===== src/rtl/sync_fifo_param_if.sv =====
`default_nettype none
// ============================================================================
// Module      : sync_fifo_param_if
// Description : Handshake and status bundle between a producer/consumer and
//               the single-clock FIFO sync_fifo_param.
// Revision    : 1.0 - initial release
// ============================================================================
interface sync_fifo_param_if #(
    parameter int DATA_WIDTH    = 4,
    parameter int ADDRESS_WIDTH = 5
);
    logic [DATA_WIDTH-1:0]  write_data;
    logic                   write_increment;
    logic                   read_increment;
    logic [DATA_WIDTH-1:0]  read_data;
    logic                   empty;
    logic                   full;
    logic                   almost_empty;
    logic                   almost_full;
    logic [ADDRESS_WIDTH:0] fill_level;
    logic                   overflow;
    logic                   underflow;

    modport master (
        output write_data, write_increment, read_increment,
        input  read_data, empty, full, almost_empty, almost_full,
               fill_level, overflow, underflow
    );

    modport slave (
        input  write_data, write_increment, read_increment,
        output read_data, empty, full, almost_empty, almost_full,
               fill_level, overflow, underflow
    );
endinterface
`default_nettype wire


===== src/rtl/sync_fifo_param.sv =====
`default_nettype none
// ============================================================================
// Module      : sync_fifo_param
// Description : Single-clock FIFO with fill level, almost-full/almost-empty
//               watermarks and registered or first-word-fall-through reads.
//               Define SYNC_FIFO_ERROR_FLAGS_EN for sticky overflow/underflow.
// Revision    : 1.0 - initial release
// ============================================================================
module sync_fifo_param #(
    parameter int DATA_WIDTH         = 4,
    parameter int ADDRESS_WIDTH      = 5,
    parameter int ALMOST_FULL_LEVEL  = 28,
    parameter int ALMOST_EMPTY_LEVEL = 4,
    parameter int FWFT               = 0
) (
    input  wire logic          clock,
    input  wire logic          reset,
    sync_fifo_param_if.slave   bus
);
    localparam int                 c_depth_int = 2 ** ADDRESS_WIDTH;
    localparam logic [ADDRESS_WIDTH:0] c_depth    = (ADDRESS_WIDTH+1)'(c_depth_int);
    localparam logic [ADDRESS_WIDTH:0] c_af_level = (ADDRESS_WIDTH+1)'(ALMOST_FULL_LEVEL);
    localparam logic [ADDRESS_WIDTH:0] c_ae_level = (ADDRESS_WIDTH+1)'(ALMOST_EMPTY_LEVEL);

    logic [DATA_WIDTH-1:0]  r_mem [c_depth_int];
    logic [ADDRESS_WIDTH:0] r_wr_ptr;
    logic [ADDRESS_WIDTH:0] r_rd_ptr;
    logic [ADDRESS_WIDTH:0] r_fill_level;
    logic                   r_empty;
    logic                   r_full;
    logic                   r_almost_empty;
    logic                   r_almost_full;

    logic                   w_wr_en;
    logic                   w_rd_en;
    logic [ADDRESS_WIDTH:0] w_wr_ptr_nxt;
    logic [ADDRESS_WIDTH:0] w_rd_ptr_nxt;
    logic [ADDRESS_WIDTH:0] w_level_nxt;

    // Requests are qualified by the registered flags, so a full FIFO rejects a
    // write even when a read is accepted in the same cycle (and vice versa).
    assign w_wr_en      = bus.write_increment && !r_full;
    assign w_rd_en      = bus.read_increment  && !r_empty;
    assign w_wr_ptr_nxt = r_wr_ptr + {{ADDRESS_WIDTH{1'b0}}, w_wr_en};
    assign w_rd_ptr_nxt = r_rd_ptr + {{ADDRESS_WIDTH{1'b0}}, w_rd_en};
    assign w_level_nxt  = w_wr_ptr_nxt - w_rd_ptr_nxt;

    always_ff @(posedge clock) begin
        if (w_wr_en && !reset) begin
            r_mem[r_wr_ptr[ADDRESS_WIDTH-1:0]] <= bus.write_data;
        end
    end

    always_ff @(posedge clock) begin
        if (reset) begin
            r_wr_ptr       <= '0;
            r_rd_ptr       <= '0;
            r_fill_level   <= '0;
            r_empty        <= 1'b1;
            r_full         <= 1'b0;
            r_almost_empty <= 1'b1;
            r_almost_full  <= 1'b0;
        end else begin
            r_wr_ptr       <= w_wr_ptr_nxt;
            r_rd_ptr       <= w_rd_ptr_nxt;
            r_fill_level   <= w_level_nxt;
            r_empty        <= (w_level_nxt == '0);
            r_full         <= (w_level_nxt == c_depth);
            r_almost_empty <= (w_level_nxt <= c_ae_level);
            r_almost_full  <= (w_level_nxt >= c_af_level);
        end
    end

    generate
        if (FWFT != 0) begin : g_fwft
            // Head word is presented directly; forced to zero while empty so
            // the output is stable and matches the post-reset value.
            assign bus.read_data = r_empty ? '0 : r_mem[r_rd_ptr[ADDRESS_WIDTH-1:0]];
        end else begin : g_registered
            logic [DATA_WIDTH-1:0] r_read_data;

            always_ff @(posedge clock) begin
                if (reset) begin
                    r_read_data <= '0;
                end else if (w_rd_en) begin
                    r_read_data <= r_mem[r_rd_ptr[ADDRESS_WIDTH-1:0]];
                end
            end

            assign bus.read_data = r_read_data;
        end
    endgenerate

`ifdef SYNC_FIFO_ERROR_FLAGS_EN
    logic r_overflow;
    logic r_underflow;

    always_ff @(posedge clock) begin
        if (reset) begin
            r_overflow  <= 1'b0;
            r_underflow <= 1'b0;
        end else begin
            if (bus.write_increment && r_full) begin
                r_overflow <= 1'b1;
            end
            if (bus.read_increment && r_empty) begin
                r_underflow <= 1'b1;
            end
        end
    end

    assign bus.overflow  = r_overflow;
    assign bus.underflow = r_underflow;
`else
    assign bus.overflow  = 1'b0;
    assign bus.underflow = 1'b0;
`endif

    assign bus.fill_level   = r_fill_level;
    assign bus.empty        = r_empty;
    assign bus.full         = r_full;
    assign bus.almost_empty = r_almost_empty;
    assign bus.almost_full  = r_almost_full;
endmodule
`default_nettype wire


===== src/flat_wrapper.sv =====
// flat-port wrapper written by rule: the top's interface ports become plain ports
module sync_fifo_param_flat 
#(
    parameter int DATA_WIDTH         = 4,
    parameter int ADDRESS_WIDTH      = 5,
    parameter int ALMOST_FULL_LEVEL  = 28,
    parameter int ALMOST_EMPTY_LEVEL = 4,
    parameter int FWFT               = 0
)
  (clock, reset, bus_write_data, bus_write_increment, bus_read_increment, bus_read_data, bus_empty, bus_full, bus_almost_empty, bus_almost_full, bus_fill_level, bus_overflow, bus_underflow);
  sync_fifo_param_if #(.DATA_WIDTH(DATA_WIDTH), .ADDRESS_WIDTH(ADDRESS_WIDTH)) bus_i ();
  input  wire logic clock;
  input  wire logic reset;
  input wire logic [$bits(bus_i.write_data)-1:0] bus_write_data;
  input wire logic [$bits(bus_i.write_increment)-1:0] bus_write_increment;
  input wire logic [$bits(bus_i.read_increment)-1:0] bus_read_increment;
  output wire logic [$bits(bus_i.read_data)-1:0] bus_read_data;
  output wire logic [$bits(bus_i.empty)-1:0] bus_empty;
  output wire logic [$bits(bus_i.full)-1:0] bus_full;
  output wire logic [$bits(bus_i.almost_empty)-1:0] bus_almost_empty;
  output wire logic [$bits(bus_i.almost_full)-1:0] bus_almost_full;
  output wire logic [$bits(bus_i.fill_level)-1:0] bus_fill_level;
  output wire logic [$bits(bus_i.overflow)-1:0] bus_overflow;
  output wire logic [$bits(bus_i.underflow)-1:0] bus_underflow;
  assign bus_i.write_data = bus_write_data;
  assign bus_i.write_increment = bus_write_increment;
  assign bus_i.read_increment = bus_read_increment;
  assign bus_read_data = bus_i.read_data;
  assign bus_empty = bus_i.empty;
  assign bus_full = bus_i.full;
  assign bus_almost_empty = bus_i.almost_empty;
  assign bus_almost_full = bus_i.almost_full;
  assign bus_fill_level = bus_i.fill_level;
  assign bus_overflow = bus_i.overflow;
  assign bus_underflow = bus_i.underflow;
  sync_fifo_param #(.DATA_WIDTH(DATA_WIDTH), .ADDRESS_WIDTH(ADDRESS_WIDTH), .ALMOST_FULL_LEVEL(ALMOST_FULL_LEVEL), .ALMOST_EMPTY_LEVEL(ALMOST_EMPTY_LEVEL), .FWFT(FWFT)) u_core (.clock(clock), .reset(reset), .bus(bus_i));
endmodule

===== config.mk =====
export PLATFORM = ihp-sg13g2
export DESIGN_NAME = sync_fifo_param_flat
export DESIGN_NICKNAME = d
export VERILOG_FILES = /design/src/rtl/sync_fifo_param_if.sv /design/src/rtl/sync_fifo_param.sv /design/src/flat_wrapper.sv
export SDC_FILE = /design/constraint.sdc
export NUM_CORES = 1
export LEC_CHECK = 0
export BUFFER_PORTS_ARGS = -buffer_cell sg13g2_buf_2
export CAP_MARGIN = 20
export CORE_AREA = 18 18 178 181
export CTS_CLUSTER_DIAMETER = 120
export CTS_CLUSTER_SIZE = 6
export DETAILED_ROUTE_END_ITERATION = 8
export DIE_AREA = 0 0 196 199
export PLACE_DENSITY_LB_ADDON = 0.05
export SYNTH_ARGS = -nofsm -noshare
export SYNTH_HDL_FRONTEND = slang
export SYNTH_SLANG_ARGS = --single-unit
export TNS_END_PERCENT = 1

===== constraint.sdc =====
create_clock -name clock -period 1.5 [get_ports clock]
set_input_delay 0.15 -clock clock [delete_from_list [all_inputs] [get_ports clock]]
set_output_delay 0.15 -clock clock [all_outputs]
set_load 0.05 [all_outputs]

==> results of run 1 <==
-- cells in the mapped netlist --
cell type  number
a22oi_1         4
mux2_1        132
a21oi_1        12
nor2_2          1
nand2b_1       12
xor2_1          6
tielo           1
tiehi           1
or2_2           1
a21o_2          1
nor2_1         54
a221oi_1        4
buf_2           7
buf_1          41
nand3_1        11
and3_1          2
and4_1          2
mux4_1         40
or3_1           1
nand3b_1        3
and2_1          9
buf_8           1
and4_2          1
dfrbpq_1      154
inv_1           5
or2_1           2
nand2_1        13
o21ai_1         6
buf_4           3
nor2b_1         5
nor3_1         13
xnor2_1        20
a21o_1          6
nor4_1          3
inv_2           1
-- path summary, 6_finish.rpt --
path / to / slack [ns] / depth (start not counted)
setup / recovery: u_core.bus.almost_full / -0.1 / 12
hold / removal: u_core.r_mem[5][2] / 0.03 / 2
setup reg to reg: u_core.bus.almost_full / -0.1 / 12
hold reg to reg: u_core.r_mem[6][1] / 0.31 / 1
-- report_power, final --
group          internal, mW  switching, mW
registers              5.97          0.102
logic                 0.567          0.612
clock network          3.17           1.38
-- sequential cells by signal, summed over array words and instances (netlist names) --
name                     cells
u_core.r_wr_ptr              6
u_core.r_mem               128
u_core.bus.fill_level        6
u_core.bus.full              1
u_core.bus.empty             1
u_core.bus.almost_full       1
u_core.r_rd_ptr              6
u_core.bus.read_data         4
u_core.bus.almost_empty      1
-- routing by layer --
metal / share of wire, % / GRT usage, %
Metal2: 53 / 21.4
Metal4: 1.6 / 0
Metal3: 45 / 14.4
Metal5: 0.11 / 0
-- metrics by stage --
step           total power [mW]  std cells  hold WS, ns
2_1_floorplan              6.94        732        0.299
3_3_place_gp               7.24        820        0.308
3_5_place_dp               7.26        820        0.310
4_1_cts                    11.8        885       0.0282
5_1_grt                    12.2        887       0.0135
6_report                   11.8        887       0.0327
-- critical path, delay by kind of cell (launching register included) --
kind	cells	cell delay [ns]
AND/OR/NAND/NOR	6	0.75
buffers and inverters	4	0.40
flip-flops	1	0.20
AO/OA/AOI/OAI	2	0.11
-- repair_timing --
item / CTS / global route
pin swaps: 9 / 7
resized for setup: 8 / 10
hold buffers: 1 / 0
setup buffers: 9 / 2
endpoints found under the hold margin: 5 / 0
endpoints found under the setup margin: 12 / 21
-- layout make-up --
cell class / instances / area share [%]
sequential: 154 / 43.6
inverter: 6 / 0.199
clock buffer: 49 / 8.68
tie: 156 / 6.53
multi-input combinational: 364 / 33.7
timing repair buffer: 152 / 7.18
clock inverter: 6 / 0.188
-- cells by family (layout without fill, tap and decap cells) --
group / after synthesis / count (layout) / share of synthesized area, %
buf+inv: 58 / 213 / 3.35
mux: 172 / 172 / 28.4
flops: 154 / 154 / 54.6
compound gates: 33 / 33 / 2.57
xor+xnor: 26 / 26 / 2.73
simple gates: 133 / 133 / 8.21
other cells: 2 / 156 / 0.105
==> run_summary.xml, run 1 <==
<?xml version="1.0" encoding="UTF-8"?>
<metrics>
  <group name="run_status">
    <metric name="outcome" unit="">finished, violations left</metric>
    <metric name="violations" unit="">fanout limit, setup timing</metric>
  </group>
  <group name="placed_design">
    <metric name="gpl.final_weighted_congestion" unit="">0.489</metric>
    <metric name="hpwlAfterDp" unit="um">18200</metric>
    <metric name="dp_slack" unit="ns">-0.163</metric>
    <metric name="place_area" unit="um^2">15600</metric>
    <metric name="io_buffers" unit="">21</metric>
  </group>
  <group name="sta">
    <metric name="worst_slew_margin_rel" unit="%">85.4</metric>
    <metric name="report.final.setup_viol" unit="">7</metric>
    <metric name="hold_violations" unit="">0</metric>
    <metric name="slew_viol_final" unit="">0</metric>
    <metric name="finalClockSkew" unit="ns">0.0110</metric>
    <metric name="post-route-worst-setup-slack" unit="ns">-0.0959</metric>
    <metric name="rsz0062_at_grt" unit="">true</metric>
    <metric name="tightest_slew" unit="ns">0.366</metric>
    <metric name="maxClockFrequency" unit="MHz">627</metric>
    <metric name="final_period_minus_worst_setup_slack" unit="ns">1.60</metric>
    <metric name="post-route-period-util" unit="%">106</metric>
    <metric name="pins_over_their_fanout_limit" unit="">1</metric>
    <metric name="totalNegativeSetupSlack" unit="ns">-0.505</metric>
  </group>
  <group name="clock_network">
    <metric name="tritoncts" unit="">built</metric>
    <metric name="worst_setup_hold_path_clk_slew" unit="ns">0.03</metric>
    <metric name="root_buf_cell" unit="">buf_8</metric>
    <metric name="numCtsBuffers" unit="">49</metric>
    <metric name="clock_path_buffers" unit="">3</metric>
    <metric name="clock_sink_count" unit="">154</metric>
    <metric name="clk-insertion-delay-late" unit="ns">0.38</metric>
    <metric name="cts.htree.levels" unit="">5</metric>
  </group>
  <group name="route">
    <metric name="drt_first_iter_violations" unit="">163</metric>
    <metric name="drt-vias-per-instance" unit="">5.71</metric>
    <metric name="detailedRoute.firstPassIterationCount" unit="">4</metric>
    <metric name="drt-total-wl" unit="um">24300</metric>
    <metric name="num_vias" unit="">5067</metric>
    <metric name="drtAntennaViolNets" unit="">0</metric>
    <metric name="length_of_routed_wiring_on_metal2" unit="um">12900</metric>
    <metric name="drc_errors" unit="">0</metric>
    <metric name="metal4_length" unit="um">383</metric>
    <metric name="route.metal3.wl" unit="um">11000</metric>
    <metric name="routedWlPerCell" unit="um">27.4</metric>
  </group>
  <group name="pwr">
    <metric name="leakagePower" unit="nW">618</metric>
    <metric name="vdd_drop_max" unit="uV">8650</metric>
    <metric name="cellPowerDensity" unit="nW/um^2">681</metric>
  </group>
  <group name="logic_synthesis">
    <metric name="netlist-cell-type-count" unit="">35</metric>
    <metric name="ys_top_cells_by_area" unit="">dfrbpq_1 55%, mux2_1 17%, mux4_1 11%</metric>
    <metric name="syn_inst" unit="">578</metric>
    <metric name="yosys.area.top_type_share" unit="%">54.6</metric>
    <metric name="postSynthAreaPerCell" unit="um^2">23.9</metric>
    <metric name="syn_area" unit="um^2">13800</metric>
    <metric name="synth_seq_area_share" unit="%">54.6</metric>
    <metric name="synth_area_leader_cell" unit="">dfrbpq_1</metric>
    <metric name="synth.ff_latch_count" unit="">154</metric>
    <metric name="ys_warn_count" unit="">1</metric>
  </group>
  <group name="global_routing">
    <metric name="grt_max_degree" unit="">17</metric>
    <metric name="grt_first_pass_wirelength" unit="um">38600</metric>
    <metric name="vias_in_the_first_global_route" unit="">5551</metric>
    <metric name="grtUsageTotal" unit="%">8.74</metric>
    <metric name="globalRoute.totalOverflow" unit="">0</metric>
    <metric name="number_of_antenna_violations_at_the_first_check_in_global_routing" unit="">0</metric>
  </group>
  <group name="worst_setup_path">
    <metric name="worst-endpoint-required" unit="ns">1.74</metric>
    <metric name="critical-path-slowest-cell" unit="">dfrbpq_2</metric>
    <metric name="reg2reg_from" unit="">u_core.bus.empty</metric>
    <metric name="cp-start-kind" unit="">register</metric>
    <metric name="crit_arrival" unit="ns">1.84</metric>
    <metric name="critPathMaxFanout" unit="">5</metric>
    <metric name="cp-end-kind" unit="">register</metric>
    <metric name="worstSetupStartpoint" unit="">u_core.bus.empty</metric>
    <metric name="worstSetupPathType" unit="">register to register</metric>
    <metric name="worstPathCellList" unit="">nand3b_1, buf_2, nor2_2, buf_1, o21ai_1, nand3_1, buf_1, and4_2, or3_1, nand3_1, buf_1, o21ai_1</metric>
    <metric name="cp_common_cell" unit="">buf_1</metric>
    <metric name="timing.critical_path.slowest_cell_delay" unit="ns">0.20</metric>
  </group>
  <group name="final_layout">
    <metric name="antennaDiodeCount" unit="">0</metric>
    <metric name="num-fill-cells" unit="">1113</metric>
    <metric name="total_nets_final" unit="">891</metric>
    <metric name="multiInputGateArea" unit="um^2">5840</metric>
    <metric name="layout.area.seq" unit="um^2">7550</metric>
    <metric name="commonest_non_fill_non_tap_cell_in_the_layout" unit="">tiehi</metric>
    <metric name="postLayoutCellArea" unit="um^2">17300</metric>
    <metric name="layout-drive-gt1-share" unit="%">12.3</metric>
    <metric name="most-common-layout-cells" unit="">154 x tiehi, 151 x dfrbpq_1, 132 x mux2_1</metric>
    <metric name="postLayoutCoreUtil" unit="%">68.5</metric>
    <metric name="syn_to_final_growth" unit="%">25.5</metric>
  </group>
  <group name="floorplan">
    <metric name="floorplan.die_area" unit="um^2">39000</metric>
    <metric name="floorplan.io_pins" unit="">24</metric>
    <metric name="core.rowCount" unit="">42</metric>
    <metric name="coreArea" unit="um^2">25300</metric>
    <metric name="tap-cell-count" unit="">0</metric>
    <metric name="die_width" unit="um">196</metric>
    <metric name="start_util" unit="%">54.6</metric>
    <metric name="die_height" unit="um">199</metric>
  </group>
  <group name="job">
    <metric name="max_cap_viol_count" unit="">0</metric>
  </group>
  <group name="worst_hold_path">
    <metric name="hold_start" unit="">bus_write_data[2]</metric>
    <metric name="hold_class" unit="">input port to register</metric>
  </group>
</metrics>
No activity file was read; power rests on OpenSTA's default activity.
==> run 2: changes to the inputs <==
==> constraint.sdc (replaced) <==
create_clock -name clock -period 1.5 [get_ports clock]
set_input_delay 0.075 -clock clock [delete_from_list [all_inputs] [get_ports clock]]
set_output_delay 0.075 -clock clock [all_outputs]
set_load 0.05 [all_outputs]
==> run_summary.xml, run 2 (synthesis results as in run 1) <==
<?xml version="1.0" encoding="UTF-8"?>
<metrics>
  <group name="run_status">
    <metric name="outcome" unit="">finished, violations left</metric>
    <metric name="violations" unit="">fanout limit, setup timing</metric>
  </group>
  <group name="pwr">
    <metric name="vdd_drop_max" unit="uV">3410</metric>
    <metric name="leakagePower" unit="nW">606</metric>
    <metric name="design_power_total" unit="mW">11.9</metric>
    <metric name="cellPowerDensity" unit="nW/um^2">676</metric>
  </group>
  <group name="job">
    <metric name="max_cap_viol_count" unit="">0</metric>
  </group>
  <group name="global_routing">
    <metric name="grt_first_pass_wirelength" unit="um">38800</metric>
    <metric name="grt_max_degree" unit="">17</metric>
    <metric name="vias_in_the_first_global_route" unit="">5672</metric>
    <metric name="globalRoute.totalOverflow" unit="">0</metric>
    <metric name="number_of_antenna_violations_at_the_first_check_in_global_routing" unit="">0</metric>
    <metric name="grtUsageTotal" unit="%">8.77</metric>
  </group>
  <group name="final_layout">
    <metric name="syn_to_final_growth" unit="%">27.5</metric>
    <metric name="layout-drive-gt1-share" unit="%">14.5</metric>
    <metric name="antennaDiodeCount" unit="">0</metric>
    <metric name="total_nets_final" unit="">912</metric>
    <metric name="commonest_non_fill_non_tap_cell_in_the_layout" unit="">tiehi</metric>
    <metric name="largest_register_ffs" unit="">128</metric>
    <metric name="postLayoutCoreUtil" unit="%">69.6</metric>
    <metric name="most-common-layout-cells" unit="">154 x tiehi, 151 x dfrbpq_1, 132 x mux2_1</metric>
    <metric name="num-fill-cells" unit="">1098</metric>
  </group>
  <group name="route">
    <metric name="drt-total-wl" unit="um">24900</metric>
    <metric name="num_vias" unit="">5225</metric>
    <metric name="drc_errors" unit="">0</metric>
    <metric name="drt-vias-per-instance" unit="">5.75</metric>
    <metric name="routedWlPerCell" unit="um">27.4</metric>
    <metric name="drt_first_iter_violations" unit="">351</metric>
    <metric name="drtAntennaViolNets" unit="">0</metric>
    <metric name="detailedRoute.firstPassIterationCount" unit="">4</metric>
  </group>
  <group name="floorplan">
    <metric name="die_height" unit="um">199</metric>
    <metric name="die_width" unit="um">196</metric>
    <metric name="coreArea" unit="um^2">25300</metric>
    <metric name="tap-cell-count" unit="">0</metric>
    <metric name="floorplan.die_area" unit="um^2">39000</metric>
    <metric name="core.rowCount" unit="">42</metric>
    <metric name="floorplan.io_pins" unit="">24</metric>
    <metric name="start_util" unit="%">54.6</metric>
  </group>
  <group name="sta">
    <metric name="final_period_minus_worst_setup_slack" unit="ns">1.59</metric>
    <metric name="fin_worst_hold_slack" unit="ns">0.0274</metric>
    <metric name="pins_over_their_fanout_limit" unit="">1</metric>
    <metric name="post-route-worst-setup-slack" unit="ns">-0.0892</metric>
    <metric name="rsz0062_at_grt" unit="">true</metric>
    <metric name="hold_violations" unit="">0</metric>
    <metric name="worst_slew_margin_rel" unit="%">85.5</metric>
    <metric name="slew_viol_final" unit="">0</metric>
    <metric name="post-route-period-util" unit="%">106</metric>
    <metric name="tightest_slew" unit="ns">0.365</metric>
    <metric name="maxClockFrequency" unit="MHz">629</metric>
    <metric name="totalNegativeSetupSlack" unit="ns">-0.297</metric>
    <metric name="report.final.setup_viol" unit="">6</metric>
    <metric name="finalClockSkew" unit="ns">0.00992</metric>
  </group>
  <group name="worst_setup_path">
    <metric name="critical-path-slowest-cell" unit="">dfrbpq_2</metric>
    <metric name="worstSetupPathType" unit="">register to register</metric>
    <metric name="crit_arrival" unit="ns">1.84</metric>
    <metric name="critical-path-top-delay-family" unit="">simple AND/OR/NAND/NOR gates</metric>
    <metric name="critical_path_buf_inv_count" unit="">2</metric>
    <metric name="worstPathCellList" unit="">nand3b_1, xor2_1, o21ai_1, buf_1, nand3_1, nand3_1, buf_4, mux2_1, nor3_1, a21o_1</metric>
    <metric name="rrSetupSlack" unit="ns">-0.09</metric>
    <metric name="cp-start-kind" unit="">register</metric>
    <metric name="worst-endpoint-required" unit="ns">1.75</metric>
    <metric name="cp-end-kind" unit="">register</metric>
    <metric name="timing.critical_path.slowest_cell_delay" unit="ns">0.20</metric>
    <metric name="critPathMaxFanout" unit="">4</metric>
    <metric name="cp_common_cell" unit="">nand3_1</metric>
  </group>
  <group name="clock_network">
    <metric name="clk-insertion-delay-late" unit="ns">0.38</metric>
    <metric name="root_buf_cell" unit="">buf_8</metric>
    <metric name="clock_sink_count" unit="">154</metric>
    <metric name="worst_setup_hold_path_clk_slew" unit="ns">0.03</metric>
    <metric name="tritoncts" unit="">built</metric>
    <metric name="clock_path_buffers" unit="">3</metric>
    <metric name="cts.htree.levels" unit="">5</metric>
    <metric name="numCtsBuffers" unit="">49</metric>
  </group>
  <group name="placed_design">
    <metric name="gpl.final_weighted_congestion" unit="">0.487</metric>
    <metric name="hpwlAfterDp" unit="um">18200</metric>
    <metric name="io_buffers" unit="">21</metric>
    <metric name="dp_slack" unit="ns">-0.167</metric>
  </group>
  <group name="worst_hold_path">
    <metric name="hold_class" unit="">input port to register</metric>
  </group>
</metrics>
## run 2: per-layer routing
layer	up-vias	wire [um]	share of wire, %	track usage [%]
Metal1	2730	-	-	-
Metal2	2405	13300	53	22.0
Metal3	90	11100	45	14.1
Metal4	0	482	1.9	0.0346
Metal5	-	0	0	0
## run 2: worst paths after layout
check                       from                  endpoint  cells past startpoint
max             u_core.bus.empty   u_core.bus.almost_empty                     10
max reg2reg     u_core.bus.empty   u_core.bus.almost_empty                     10
min                        reset  u_core.bus.fill_level[0]                      3
min reg2reg  u_core.r_mem[10][2]       u_core.r_mem[10][2]                      1
## run 2: layout make-up
class / count / area (um^2) / share of cell area [%]
clock buffer: 49 / 1500 / 8.55
clock inverter: 6 / 32.7 / 0.186
inverter: 6 / 34.5 / 0.196
multi-input combinational: 364 / 5840 / 33.2
sequential: 154 / 7550 / 42.9
tie: 156 / 1130 / 6.43
timing repair buffer: 173 / 1500 / 8.54
## run 2: worst min-delay path, delay by kind of cell
| kind | cells | cell delay (ns) |
|---|---|---|
| and+or+nand+nor | 1 | 0.06 |
| buffers and inverters | 2 | 0.23 |
## run 2: report_power, final
group | total [mW] | internal (mW) | switching [mW]
Sequential | 6.07 | 5.97 | 0.0999
Clock | 4.59 | 3.17 | 1.42
Combinational | 1.24 | 0.604 | 0.638
## run 2: repair_timing
item | 4_1_cts | 5_1_grt
hold endpoints to repair | 21 | 0
endpoints found under the setup margin | 13 | 48
pin swaps | 10 | 14
hold buffers | 6 | 0
resized for setup | 15 | 21
setup buffers | 21 | 3
## run 2: through the flow
stage / area, um^2 / cells
floorplan: 14900 / 732
global placement: 15600 / 823
detailed placement: 15600 / 823
CTS: 17500 / 905
global route: 17600 / 908
finish: 17600 / 908
